[src/rtl/alu_issue.sv]
// rtl/alu_issue.sv - RV32I OP/OP-IMM issue stage feeding an external ALU, 2-stage elastic pipe
// Ports:
//   clk, rst_n                 clock, asynchronous active-low reset
//   in_valid/in_ready          upstream handshake
//   opcode, funct3, funct7     decoded instruction fields
//   rs1_val, rs2_val, imm      source operands / sign-extended I-immediate
//   alu_a, alu_b, alu_op       registered operands and op code to the ALU
//   alu_result                 combinational ALU result
//   out_valid/out_ready        downstream handshake
//   out_result, out_illegal    registered result and illegal-encoding flag
module alu_issue #(
  parameter int XLEN = 32
) (
  input  logic            clk,
  input  logic            rst_n,
  input  logic            in_valid,
  output logic            in_ready,
  input  logic [6:0]      opcode,
  input  logic [2:0]      funct3,
  input  logic [6:0]      funct7,
  input  logic [XLEN-1:0] rs1_val,
  input  logic [XLEN-1:0] rs2_val,
  input  logic [XLEN-1:0] imm,
  output logic [XLEN-1:0] alu_a,
  output logic [XLEN-1:0] alu_b,
  output logic [3:0]      alu_op,
  input  logic [XLEN-1:0] alu_result,
  output logic            out_valid,
  input  logic            out_ready,
  output logic [XLEN-1:0] out_result,
  output logic            out_illegal
);

  localparam logic [6:0] OPC_OP     = 7'b0110011;
  localparam logic [6:0] OPC_OP_IMM = 7'b0010011;
  localparam logic [6:0] F7_ZERO    = 7'b0000000;
  localparam logic [6:0] F7_ALT     = 7'b0100000;

  localparam logic [3:0] ALU_ADD  = 4'b0000;
  localparam logic [3:0] ALU_SUB  = 4'b0001;
  localparam logic [3:0] ALU_XOR  = 4'b0010;
  localparam logic [3:0] ALU_OR   = 4'b0011;
  localparam logic [3:0] ALU_AND  = 4'b0100;
  localparam logic [3:0] ALU_SLL  = 4'b0101;
  localparam logic [3:0] ALU_SRL  = 4'b0110;
  localparam logic [3:0] ALU_SRA  = 4'b0111;
  localparam logic [3:0] ALU_SLTU = 4'b1000;

  localparam logic [XLEN-1:0] SIGN_BIT = {1'b1, {(XLEN-1){1'b0}}};

  logic            s1_valid;
  logic            s1_illegal;
  logic            s2_ready;
  logic            accept;
  logic            s1_xfer;

  logic            is_op;
  logic            is_imm;
  logic            f7_legal;
  logic            legal;
  logic [XLEN-1:0] dec_a;
  logic [XLEN-1:0] dec_b;
  logic [3:0]      dec_op;

  assign s2_ready = !out_valid || out_ready;
  assign in_ready = !s1_valid || s2_ready;
  assign accept   = in_valid && in_ready;
  assign s1_xfer  = s1_valid && s2_ready;

  assign is_op  = (opcode == OPC_OP);
  assign is_imm = (opcode == OPC_OP_IMM);

  // The alternate funct7 encoding is only meaningful for add/sub and srl/sra.
  assign f7_legal = (funct7 == F7_ZERO) ||
                    ((funct7 == F7_ALT) && ((funct3 == 3'b000) || (funct3 == 3'b101)));

  // OP-IMM only carries funct7 semantics on shifts; elsewhere it is immediate bits.
  always_comb begin
    legal = 1'b0;
    if (is_op)
      legal = f7_legal;
    else if (is_imm)
      legal = ((funct3 == 3'b001) || (funct3 == 3'b101)) ? f7_legal : 1'b1;
  end

  always_comb begin
    dec_a  = rs1_val;
    dec_b  = is_op ? rs2_val : imm;
    dec_op = ALU_ADD;
    case (funct3)
      3'b000: dec_op = (is_op && funct7[5]) ? ALU_SUB : ALU_ADD;
      3'b001: dec_op = ALU_SLL;
      3'b010: begin
        // Signed compare via unsigned compare of sign-flipped operands.
        dec_op = ALU_SLTU;
        dec_a  = rs1_val ^ SIGN_BIT;
        dec_b  = (is_op ? rs2_val : imm) ^ SIGN_BIT;
      end
      3'b011: dec_op = ALU_SLTU;
      3'b100: dec_op = ALU_XOR;
      3'b101: dec_op = funct7[5] ? ALU_SRA : ALU_SRL;
      3'b110: dec_op = ALU_OR;
      3'b111: dec_op = ALU_AND;
      default: dec_op = ALU_ADD;
    endcase
    if ((funct3 == 3'b001) || (funct3 == 3'b101))
      dec_b = {{(XLEN-5){1'b0}}, dec_b[4:0]};
    // Illegal ops still flow through as 0 + 0 so the result reads as zero.
    if (!legal) begin
      dec_a  = '0;
      dec_b  = '0;
      dec_op = ALU_ADD;
    end
  end

  // Stage 1: decoded operands; alu_* hold their last values when s1 empties.
  always_ff @(posedge clk or negedge rst_n) begin
    if (!rst_n) begin
      s1_valid   <= 1'b0;
      s1_illegal <= 1'b0;
      alu_a      <= '0;
      alu_b      <= '0;
      alu_op     <= ALU_ADD;
    end else begin
      if (accept) begin
        s1_valid   <= 1'b1;
        s1_illegal <= !legal;
        alu_a      <= dec_a;
        alu_b      <= dec_b;
        alu_op     <= dec_op;
      end else if (s1_xfer) begin
        s1_valid   <= 1'b0;
      end
    end
  end

  // Stage 2: captured ALU result.
  always_ff @(posedge clk or negedge rst_n) begin
    if (!rst_n) begin
      out_valid   <= 1'b0;
      out_result  <= '0;
      out_illegal <= 1'b0;
    end else begin
      if (s1_xfer) begin
        out_valid   <= 1'b1;
        out_result  <= alu_result;
        out_illegal <= s1_illegal;
      end else if (out_ready) begin
        out_valid   <= 1'b0;
      end
    end
  end

endmodule

[config.mk]
export PLATFORM = asap7
export DESIGN_NAME = alu_issue
export DESIGN_NICKNAME = d
export VERILOG_FILES = /design/src/rtl/alu_issue.sv
export SDC_FILE = /design/constraint.sdc
export NUM_CORES = 1
export LEC_CHECK = 0
export BUFFER_PORTS_ARGS = -buffer_cell BUFx3_ASAP7_75t_R
export CORE_UTILIZATION = 45
export CORNER = TC
export CTS_BUF_LIST = BUFx8_ASAP7_75t_R
export DETAILED_ROUTE_END_ITERATION = 7
export GPL_ROUTABILITY_DRIVEN = 0
export PLACE_DENSITY_LB_ADDON = 0.12
export SLEW_MARGIN = 20
export SYNTH_ARGS = -nofsm -noshare
export SYNTH_HDL_FRONTEND = slang
export SYNTH_SLANG_ARGS = --single-unit
export TNS_END_PERCENT = 5
[constraint.sdc]
# times in ps, capacitances in fF
create_clock -name clk -period 570 [get_ports clk]
set_input_delay 28.5 -clock clk [delete_from_list [all_inputs] [get_ports clk]]
set_output_delay 28.5 -clock clk [all_outputs]
set_load 10 [all_outputs]
=== After elaboration in Yosys (flattened, before gate mapping) ===
Cells that the tools add are included.

* Register bits: 104
* Input port bits: 149
* Output and inout port bits: 103

* Equal/unequal tests: 10
* Multiplexer cells: 17
* Bitwise operators: 2
* Reductions and logical operators: 17

{| class="wikitable"
|+ Operators with widths
! kind !! count
|-
| 32-bit two-way mux || 6
|-
| 4-bit one-hot mux with 7 select lines || 1
|-
| 7-bit by 6-bit == test with 1-bit output, second input constant || 2
|-
| 3-bit == test, second input constant || 4
|-
| 1-bit two-way mux || 9
|-
| 7-bit by 5-bit == test with 1-bit output, second input constant || 1
|-
| 7-bit logical NOT || 1
|-
| 3-bit by 2-bit == test with 1-bit output, second input constant || 2
|-
| 1-bit logical OR || 5
|-
| 1-bit logical AND || 4
|-
| 4-bit two-way mux || 1
|-
| 2-bit nonzero test || 2
|-
| 3-bit by 1-bit == test with 1-bit output, second input constant || 1
|-
| 1-bit logical NOT || 3
|-
| 3-bit logical NOT || 1
|-
| 1-bit NOT || 2
|-
| 2-bit OR reduction || 1
|}

=== Depth between registers and ports, before layout ===
Gate-level depths: netlist of the first run.

* Depth in word-level cells: 8
* Gate-level depth with buffers: 7
* Depth with buffers taken out: 5

=== Worst setup path after synthesis of the first run ===
No wires, ideal clock.

* Kind: register to register
* Start: register out_valid
* End: register alu_b[4]
* Arrival: 267.1 ps
* Setup slack: 281.0 ps
* Stages on the path, launching flop included: 7
* Clock period less this slack: 289.0 ps
* Cells stage by stage: DFFASRHQNx1 > OR3x1 > BUFx2 > NAND2x1 > BUFx2 > BUFx2 > AO22x1

* Cells in the longest elaborated chain, start to end: 4

{| class="wikitable"
|+ Ends and longest elaborated chain
! item !! RTL line !! RTL
|-
| from (decl) || 28 || <nowiki>output logic out_valid,</nowiki>
|-
| from (signal assigned) || 140 || <nowiki>out_valid <= 1'b0;</nowiki>
|-
| from (signal assigned) || 145 || <nowiki>out_valid <= 1'b1;</nowiki>
|-
| from (signal assigned) || 149 || <nowiki>out_valid <= 1'b0;</nowiki>
|-
| 1-bit logical NOT || 65 || <nowiki>assign s2_ready = !out_valid || out_ready;</nowiki>
|-
| 1-bit logical OR || 65 ||
|-
| 1-bit logical OR || 66 || <nowiki>assign in_ready = !s1_valid || s2_ready;</nowiki>
|-
| net in_ready || 17 || <nowiki>output logic in_ready,</nowiki>
|-
| 1-bit logical AND || 67 || <nowiki>assign accept = in_valid && in_ready;</nowiki>
|-
| to (signal assigned) || 122 || <nowiki>alu_b <= '0;</nowiki>
|-
| to (signal assigned) || 129 || <nowiki>alu_b <= dec_b;</nowiki>
|-
| to (decl) || 25 || <nowiki>output logic [XLEN-1:0] alu_b,</nowiki>
|}

The timed path passes the listed nets, and every way through them passes these cells.
A chain may end at the register's enable or synchronous reset.

=== Final worst setup path of the first run ===
* Start: register out_valid
* End: register alu_a[20]

* Cells in the longest elaborated chain, start to end: 4

{| class="wikitable"
|+ Ends and longest elaborated chain
! item !! RTL line !! RTL
|-
| 1-bit logical NOT || 65 ||
|-
| 1-bit logical OR || 65 ||
|-
| 1-bit logical OR || 66 ||
|-
| 1-bit logical AND || 67 ||
|-
| to (signal assigned) || 121 || <nowiki>alu_a <= '0;</nowiki>
|-
| to (signal assigned) || 128 || <nowiki>alu_a <= dec_a;</nowiki>
|-
| to (decl) || 24 || <nowiki>output logic [XLEN-1:0] alu_a,</nowiki>
|}

No other way between the ends.

==> results.yml, run 1 <==
outcome:
  status: "finished, violations left"
  failed_checks: "hold timing"
detailed_routing:
  antenna_violating_nets_post_route: 0
  drtIter0Drc: 110
  drt_pre_antenna_iters: 3
  dr_vias: 5922
  wl_um: 1767
  route.detailed.vias_per_inst: 6.061
  detail_route.drc_violations: 0
  wl_per_cell_um: 1.809
sta:
  finalCriticalPeriod_ps: 341.0
  fin_skew_ps: 2.942
  slew_headroom_pct: 25.54
  rsz_0062_raised_after_global_routing: "no"
  fin_setup_tns_ps: 0
  setup_violations_final: 0
  finalHoldViolCount: 1
  finalCritPeriodShare_pct: 59.83
  fmax_ghz: 2.932
  maxSlewViolCount: 0
  fin_hold_ws_ps: -2.481
  worst_pin_slew_ps: 238.3
floorplan:
  die_width_um: 14.50
  design.portCount: 252
  fp.dieArea_um2: 210.4
  initial_core_util_pct: 45.42
  fp.coreArea_um2: 154.9
  std_cell_rows: 46
  chipHeight_um: 14.50
worst_setup_path:
  timing.critical_path.from_type: "register"
  worst-setup-path-type: "register to register"
  critical_path_required_ps: 607
  r2r_start: "out_valid"
  r2r.worst_path.cells: 4
  worst-endpoint-arrival_ps: 378
  path_max_fanout: 52
  critical_path.reg2reg.endpoint: "alu_a[20]"
  end_kind: "register"
  reg2reg_slack_ps: 229
power:
  cell_pwr_density_nw_per_um2: 4138
  ir_drop_mv: 1.353
  cellLeakagePower_uw: 0.08187
grt:
  gr-usage-all-layers_pct: 10.37
  first_global_vias: 5891
  grt_pass1_wl_um: 2813
  pin_count_of_the_biggest_net_entering_global_routing: 58
  globalRouteOverflowTotal: 0
layout:
  fillCellCount: 826
  nets: 1031
  stdcell_count: 977
  drive_gt1_share_pct: 41.47
  areaGrowthSynthToFinish_pct: 49.07
  antennaDiodeCount: 0
clocking:
  clk_latency_ps: 54
  ctsHtreeMaxLevel: 3
  number_of_setup_buffers_added_after_cts: 0
  cts_buffers: 9
  worst_setup_hold_path_clk_slew_ps: 19
  numClockSinks: 104
  ctsLongestPathBuffers: 2
  clock_tree_from_tritoncts: "done"
  ctsRootBufferMaster: "BUFx8_ASAP7_75t_R"
place:
  placedCellCount: 893
  hpwlAfterDp_um: 1323
  io_buffers: 251
run:
  cap_viol_max_count: 0
synth:
  syn_area_um2: 70.36
  post_synth_inst_count: 474
  seq_area_frac_synth_pct: 56.03
  postSynthRegisterBits: 104
  syn_area_per_cell_um2: 0.1484
  ys.warnings.count: 1
  synth_cell_type_count: 22
hold_path:
  worst_hold_path_type: "input port to asynchronous set/reset pin"
## kinds of logic (layout without fill, tap and decap cells)
logic type             Yosys count  in the layout  synth area share, %
AND/OR/NAND/NOR                 81             81                10.28
flip-flops                     104            104                56.03
buffers and inverters          143            451                10.32
XOR/XNOR                         2              2               0.4559
other                            1            104              0.06216
AO/OA/AOI/OAI                  143            143                22.86
## synth_stat cells (all sizes together)
| cell type | instances | area share [%] |
|---|---|---|
| DFFASRHQN | 104 | 56 |
| AO32 | 4 | 0.66 |
| AOI221 | 1 | 0.29 |
| AND3 | 34 | 4.2 |
| XOR2 | 2 | 0.46 |
| NAND2 | 6 | 0.75 |
| AND5 | 1 | 0.17 |
| AO22 | 64 | 12 |
| INV | 110 | 6.8 |
| AO21 | 64 | 8.0 |
| NOR2 | 34 | 4.2 |
| OA21 | 3 | 0.44 |
| OAI21 | 3 | 0.50 |
| OA211 | 1 | 0.17 |
| AOI21 | 3 | 0.50 |
| BUF | 33 | 3.5 |
| OR4 | 3 | 0.44 |
| NAND3 | 1 | 0.23 |
| TIEHI | 1 | 0.062 |
| OR3 | 2 | 0.25 |
## worst max-delay path, cell delays in order (launching register included)
cell and delay [ps]:
DFFASRHQNx1_ASAP7_75t_R 73, OR3x1_ASAP7_75t_R 50, NAND2x1_ASAP7_75t_R 66, BUFx3_ASAP7_75t_R 72, AO22x1_ASAP7_75t_R 45
## power breakdown
part | internal [µW] | switching (µW) | total (µW)
logic | 57.6 | 85.9 | 143
registers | 152 | 8.52 | 161
clock network | 58.2 | 71.6 | 130
total | 268 | 166 | 434
## metrics by stage
step | cell area [µm²] | util [%] | total power, µW | hold WS, ps | setup slack, ps
after floorplan | 74.87 | - | 250.8 | 7.337 | 281.0
after global placement | 97.41 | 62.87 | 298.3 | 42.32 | 204.9
after detailed placement | 97.70 | 63.06 | 299.6 | 42.85 | 200.1
after CTS | 104.7 | 67.55 | 436.2 | 1.802 | 230.0
after global routing | 104.9 | 67.70 | 448.6 | 1.333 | 215.4
final | 104.9 | 67.70 | 434.1 | -2.481 | 229.0
## how the worst max path moves through the flow
stage,startpoint,cells past startpoint,to,slack [ps]
finish,out_valid,4,alu_a[20],229
global route,out_valid,4,alu_a[19],215
CTS,out_valid,4,alu_b[11],230
detailed placement,opcode[2],7,alu_b[31],200
global placement,opcode[2],7,alu_b[31],205
floorplan,out_valid,6,alu_b[4],281
## metal layers
layer | vias up | routed length (µm) | track usage, % | share of wire [%]
M1 | 2255 | - | - | -
M6 | 0 | 0 | 0 | 0
M3 | 475 | 789 | 19.31 | 45
M7 | - | 0 | 0 | 0
M4 | 148 | 237 | 4.942 | 13
M5 | 0 | 145 | 5.409 | 8.2
M2 | 3044 | 595 | 21.80 | 34
## registers in the layout, indices dropped and copies added, names as in the netlist
register / flops
out_result: 32
alu_a: 32
s1_illegal: 1
out_illegal: 1
s1_valid: 1
alu_b: 32
out_valid: 1
alu_op: 4
## final cells by class
| cell class | instances | area (µm²) | area share [%] |
|---|---|---|---|
| Tap cell | 92 | 2.683 | 2.558 |
| Sequential cell | 104 | 39.42 | 37.59 |
| Clock buffer | 9 | 1.575 | 1.501 |
| Tie cell | 104 | 4.549 | 4.337 |
| Multi-Input combinational cell | 226 | 23.63 | 22.53 |
| Timing Repair Buffer | 327 | 27.79 | 26.49 |
| Clock inverter | 5 | 0.4228 | 0.4031 |
| Inverter | 110 | 4.811 | 4.587 |
## layout by cell type, fill, tap and decap left out
cell                     instances
OR3x1_ASAP7_75t_R                2
AOI21x1_ASAP7_75t_R              3
AO32x1_ASAP7_75t_R               4
AO21x1_ASAP7_75t_R              64
AO22x1_ASAP7_75t_R              44
BUFx4f_ASAP7_75t_R               2
OA211x2_ASAP7_75t_R              1
XOR2x2_ASAP7_75t_R               2
INVx1_ASAP7_75t_R              110
AND3x1_ASAP7_75t_R              34
DFFASRHQNx1_ASAP7_75t_R        104
INVx6_ASAP7_75t_R                1
BUFx6f_ASAP7_75t_R               2
BUFx2_ASAP7_75t_R               68
TIEHIx1_ASAP7_75t_R            104
INVx3_ASAP7_75t_R                3
OA21x2_ASAP7_75t_R               3
INVx4_ASAP7_75t_R                1
AO22x2_ASAP7_75t_R              20
NAND3x1_ASAP7_75t_R              1
BUFx8_ASAP7_75t_R                9
AOI221x1_ASAP7_75t_R             1
BUFx3_ASAP7_75t_R              255
NAND2x1_ASAP7_75t_R              6
OR4x1_ASAP7_75t_R                3
OAI21x1_ASAP7_75t_R              3
AND5x1_ASAP7_75t_R               1
NOR2x1_ASAP7_75t_R              34
## repair_timing
action | CTS | global route
hold buffers | 68 | 0
gates resized for setup | 0 | 0
endpoints found under the hold margin | 113 | 0
Power figures use the tool's default switching activity.
==> run 2: changes to the inputs <==
==> constraint.sdc (replaced) <==
# times in ps, capacitances in fF
create_clock -name clk -period 330 [get_ports clk]
set_input_delay 16.5 -clock clk [delete_from_list [all_inputs] [get_ports clk]]
set_output_delay 16.5 -clock clk [all_outputs]
set_load 10 [all_outputs]
==> run 2 against run 1 <==
  * The run now ends clean
  * Global-route usage rose by 0.61 points
  * Wire length rose by 6.9%
  * Sequential power rose by 73%
  * Clock power increased by 73%
  * Clock skew down 0.55 ps
  * Core utilization rose by 5.0 points
  * Combinational power rose by 89%
  * Highest routed layer unchanged
==> results.yml, run 2 (synthesis gave the netlist of run 1 again) <==
outcome:
  status: "complete, no violations"
sta:
  rsz_0062_raised_after_global_routing: "no"
  fin_setup_tns_ps: 0
  finalCritPeriodShare_pct: 84.06
  layout_setup_ws_ps: 52.59
  worst_pin_slew_ps: 95.85
  setup_violations_final: 0
  maxSlewViolCount: 0
  slew_headroom_pct: 70.05
  fmax_ghz: 3.605
  fin_skew_ps: 2.390
  finalHoldViolCount: 0
  finalCriticalPeriod_ps: 277.4
layout:
  drive_gt1_share_pct: 47.68
  stdcell_count: 1084
  most_common_library_cell_in_the_layout_ignoring_fill_and_taps: "BUFx3_ASAP7_75t_R"
  ff_latch_area_um2: 39.42
  reg_top3: "alu_a x32, alu_b x32, out_result x32"
  areaGrowthSynthToFinish_pct: 60.07
  stdcell_area_um2: 112.6
  antennaDiodeCount: 0
  nets: 1136
  most_frequent_cells_in_the_layout: "BUFx3_ASAP7_75t_R, BUFx2_ASAP7_75t_R, INVx1_ASAP7_75t_R"
  area_of_the_multi_input_gates_um2: 23.63
  fillCellCount: 758
clocking:
  worst_setup_hold_path_clk_slew_ps: 19
  cts_buffers: 9
  cts_resized: 0
  ctsLongestPathBuffers: 2
  clock_tree_from_tritoncts: "done"
  ctsHtreeMaxLevel: 3
  numClockSinks: 104
  ctsRootBufferMaster: "BUFx8_ASAP7_75t_R"
  clk_latency_ps: 54
worst_setup_path:
  reg2reg_slack_ps: 53
  critical-path-max-stage-delay_ps: 74
  path_cells: "OR3x1 > NAND2x1 > BUFx3 > AO32x1 > BUFx2"
  path_buf_inv: 2
  timing.critical_path.slowest_stage_cell: "DFFASRHQNx1_ASAP7_75t_R"
  worst-endpoint-arrival_ps: 315
  critPathTopFamily: "flip-flops"
  timing.critical_path.from_type: "register"
  path_max_fanout: 44
  worst-setup-path-type: "register to register"
  end_kind: "register"
  critical_path_required_ps: 368
grt:
  grt_pass1_wl_um: 3009
  gr-usage-all-layers_pct: 10.98
  pin_count_of_the_biggest_net_entering_global_routing: 53
  globalRouteOverflowTotal: 0
  first_global_vias: 6440
detailed_routing:
  route.m4.wl_um: 225
  drtIter0Drc: 187
  antenna_violating_nets_post_route: 0
  route.detailed.vias_per_inst: 5.881
  m2_wirelength_um: 642
  drt_pre_antenna_iters: 4
  dr_vias: 6375
  wl_per_cell_um: 1.743
  wl_um: 1889
  dr_wl_m3_um: 894
  detail_route.drc_violations: 0
floorplan:
  fp.coreArea_um2: 154.9
  chipHeight_um: 14.50
  die_width_um: 14.50
  initial_core_util_pct: 45.42
  design.portCount: 252
  fp.dieArea_um2: 210.4
  std_cell_rows: 46
place:
  pre_cts_ws_ps: 67.92
  detailed_place.area_um2: 98.20
  io_buffers: 251
  hpwlAfterDp_um: 1351
  placedCellCount: 898
power:
  swShare_pct: 38.03
  clkPwrFrac_pct: 29.1
  p_int_uw: 478.8
  cellLeakagePower_uw: 0.08906
  ir_drop_mv: 2.480
  power.share.sequential_pct: 35.9
  cell_pwr_density_nw_per_um2: 6861
  comb_power_share_pct: 35.0
  power.net_switching_uw: 293.9
hold_path:
  worst_hold_path_type: "input port to register"
run:
  cap_viol_max_count: 0
[run 2: cell types whose count changed in the layout (fill, tap and decap cells not counted)]
| cell | delta |
|---|---|
| INVx2_ASAP7_75t_R | +3 |
| INVx1_ASAP7_75t_R | +1 |
| INVx4_ASAP7_75t_R | +1 |
| BUFx10_ASAP7_75t_R | +1 |
| INVx3_ASAP7_75t_R | -2 |
| BUFx3_ASAP7_75t_R | +5 |
| BUFx4f_ASAP7_75t_R | -2 |
| BUFx2_ASAP7_75t_R | +102 |
| INVx6_ASAP7_75t_R | -1 |
| BUFx6f_ASAP7_75t_R | -1 |
[run 2: metrics by stage]
stage                     power (µW)  util [%]  hold WS [ps]
after floorplan                433.2         -        -4.663
after global placement         516.7     63.38         30.90
after detailed placement       519.0     63.38         31.64
after CTS                      774.2     72.65         1.214
after global routing           797.5     72.70         4.208
final                          772.8     72.70         4.592
[run 2: final cells by class]
cell class | count | share of cell area (%)
multi-input combinational | 226 | 20.98
tie | 104 | 4.039
clock buffer | 9 | 1.398
tap | 92 | 2.382
inverter | 110 | 4.272
sequential | 104 | 35.00
timing repair buffer | 432 | 31.51
clock inverter | 7 | 0.4142
[run 2: worst reg2reg max path: stages, from the launching register on]
cell	delay, ps
DFFASRHQNx1_ASAP7_75t_R	74
OR3x1_ASAP7_75t_R	50
NAND2x1_ASAP7_75t_R	21
BUFx3_ASAP7_75t_R	49
AO32x1_ASAP7_75t_R	48
BUFx2_ASAP7_75t_R	19
[run 2: path summary, 6_finish.rpt]
| check | from | to | cells after the start |
|---|---|---|---|
| min | out_ready | out_valid | 4 |
| max reg2reg | out_valid | alu_op[1] | 5 |
| max in group asynchronous | rst_n | out_result[3] | 5 |
| min in group asynchronous | rst_n | alu_op[3] | 4 |
| max | out_valid | alu_op[1] | 5 |
| min reg2reg | s1_valid | out_valid | 1 |
[run 2: repair_timing]
action,in CTS,in global routing
hold buffers,169,1
endpoints found under the hold margin,141,1
setup buffers,0,0
[run 2: layer usage]
layer	vias to the layer above	GRT usage (%)	share of wire [%]
M3	460	21.76	47
M1	2467	-	-
M5	0	4.563	6.7
M6	0	0	0
M7	-	0	0
M2	3301	22.79	34
M4	147	4.961	12
[run 2: power groups by stage]
stage	Combinational [µW]	Clock, µW	Sequential, µW
final	270	225	278
after global routing	281	238	279
after CTS	269	227	278
after detailed placement	235	0	284
after global placement	233	0	284
after floorplan	150	0	283
==> run 3: changes to the inputs <==
==> constraint.sdc (replaced) <==
# times in ps, capacitances in fF
create_clock -name clk -period 280 [get_ports clk]
set_input_delay 14 -clock clk [delete_from_list [all_inputs] [get_ports clk]]
set_output_delay 14 -clock clk [all_outputs]
set_load 10 [all_outputs]
==> run 3 against run 2 <==
  * Critical path depth increased by 1
  * Sequential share of layout area decreased by 0.11 points
  * Global-route usage increased by 0.42 points
  * Clock power grew 23%
  * Die area is the same
  * Final area rose by 0.32%
==> results.yml, run 3 (synthesis gave the netlist of run 1 again) <==
run:
  cap_viol_max_count: 0
outcome:
  status: "complete, no violations"
detailed_routing:
  wl_per_cell_um: 1.796
  detail_route.drc_violations: 0
  dr_vias: 6483
  wl_um: 1945
  route.m4.wl_um: 237
  m2_wirelength_um: 640
  dr_wl_m3_um: 937
  drtIter0Drc: 122
  route.detailed.vias_per_inst: 5.986
  antenna_violating_nets_post_route: 0
  drt_pre_antenna_iters: 4
power:
  cell_pwr_density_nw_per_um2: 8195
  total_power_uw: 925.9
  cellLeakagePower_uw: 0.08980
  ir_drop_mv: 3.180
floorplan:
  initial_core_util_pct: 45.42
  die_width_um: 14.50
  chipHeight_um: 14.50
  design.portCount: 252
  std_cell_rows: 46
  fp.coreArea_um2: 154.9
  fp.dieArea_um2: 210.4
layout:
  fillCellCount: 739
  antennaDiodeCount: 0
  most_frequent_cells_in_the_layout: "BUFx3_ASAP7_75t_R, BUFx2_ASAP7_75t_R, INVx1_ASAP7_75t_R"
  reg_top3: "alu_a x32, alu_b x32, out_result x32"
  most_common_library_cell_in_the_layout_ignoring_fill_and_taps: "BUFx3_ASAP7_75t_R"
  areaGrowthSynthToFinish_pct: 60.59
  area_of_the_multi_input_gates_um2: 23.71
  drive_gt1_share_pct: 47.83
  stdcell_count: 1083
  ff_latch_area_um2: 39.42
  nets: 1136
worst_setup_path:
  worst-setup-path-type: "register to register"
  path_buf_inv: 2
  timing.critical_path.slowest_stage_cell: "DFFASRHQNx1_ASAP7_75t_R"
  worst-endpoint-arrival_ps: 315
  end_kind: "register"
  path_max_fanout: 42
  critPathTopFamily: "simple AND/OR/NAND/NOR gates"
  reg2reg_slack_ps: 15
  critical_path.reg2reg.endpoint: "alu_op[1]"
  r2r.worst_path.cells: 6
  critical-path-max-stage-delay_ps: 73
  timing.critical_path.from_type: "register"
  critical_path_required_ps: 330
  r2r_start: "out_valid"
  path_cells: "OR3x2 > NAND3x1 > AOI21x1 > BUFx6f > AO32x1 > BUFx2"
clocking:
  ctsRootBufferMaster: "BUFx8_ASAP7_75t_R"
  number_of_setup_buffers_added_after_cts: 0
  clock_tree_from_tritoncts: "done"
  ctsLongestPathBuffers: 2
  ctsHtreeMaxLevel: 3
  worst_setup_hold_path_clk_slew_ps: 18
  clk_latency_ps: 54
  cts_buffers: 9
  numClockSinks: 104
hold_path:
  hold-path-endpoint: "out_valid"
  worst_hold_path_type: "input port to register"
  hold_path.startpoint: "out_ready"
  hold_path_depth: 4
grt:
  globalRouteOverflowTotal: 0
  gr-usage-all-layers_pct: 11.40
  first_global_vias: 6573
  grt_pass1_wl_um: 3105
  pin_count_of_the_biggest_net_entering_global_routing: 67
sta:
  slew_headroom_pct: 51.98
  finalCriticalPeriod_ps: 265.4
  setup_violations_final: 0
  worst_pin_slew_ps: 153.7
  finalCritPeriodShare_pct: 94.77
  finalHoldViolCount: 0
  fin_setup_tns_ps: 0
  layout_setup_ws_ps: 14.63
  rsz_0062_raised_after_global_routing: "no"
  maxSlewViolCount: 0
  fin_skew_ps: 3.027
  fmax_ghz: 3.768
place:
  hpwlAfterDp_um: 1347
  pre_cts_ws_ps: 25.07
  placedCellCount: 898
  io_buffers: 251
-- run 3: cell types whose count changed in the layout (fill, tap and decap cells not counted), sizes merged --
cell and change:
BUF +1, INV -2
-- run 3: what timing repair did --
item	in CTS	in global routing
endpoints found under the hold margin	134	0
hold buffers	170	0
resized for setup	0	1
endpoints found under the setup margin	0	1
-- run 3: layout make-up --
| class | instances | area share (%) |
|---|---|---|
| Tie cell | 104 | 4.026 |
| Multi-Input combinational cell | 226 | 20.98 |
| Inverter | 110 | 4.258 |
| Timing Repair Buffer | 432 | 31.56 |
| Clock inverter | 5 | 0.3613 |
| Clock buffer | 10 | 1.548 |
| Tap cell | 92 | 2.374 |
| Sequential cell | 104 | 34.89 |
-- run 3: worst max path at each step --
stage,to,depth (start not counted),slack [ps],startpoint
after floorplan,alu_b[10],6,3,out_valid
after global placement,alu_b[4],7,30,opcode[2]
after global routing,alu_op[1],6,5,out_valid
after CTS,alu_op[1],6,9,out_valid
final,alu_op[1],6,15,out_valid
after detailed placement,alu_b[4],7,25,opcode[2]
-- run 3: tightest hold or removal path: stages --
cell	delay (ps)
BUFx2_ASAP7_75t_R	15
BUFx3_ASAP7_75t_R	17
BUFx2_ASAP7_75t_R	18
OAI21x1_ASAP7_75t_R	9
-- run 3: layer usage --
| layer | GRT usage (%) | part of all wire (%) | vias to the layer above |
|---|---|---|---|
| M7 | 0 | 0 | - |
| M1 | - | - | 2466 |
| M3 | 23.30 | 48 | 468 |
| M2 | 23.04 | 33 | 3405 |
| M5 | 4.957 | 6.6 | 0 |
| M4 | 4.697 | 12 | 144 |
| M6 | 0 | 0 | 0 |
-- run 3: metrics by stage --
step / hold slack, ps / cell area [µm²] / util (%)
2_1_floorplan: -7.163 / 74.94 / -
3_3_place_gp: 28.34 / 98.43 / 63.53
3_5_place_dp: 28.84 / 98.43 / 63.53
4_1_cts: 0.2515 / 113.0 / 72.92
5_1_grt: 1.597 / 113.0 / 72.93
6_report: 4.877 / 113.0 / 72.93
-- run 3: where the power goes --
group	switching (µW)	internal, µW
combinational	184	137
clock	147	130
sequential	17.5	310
total	349	577
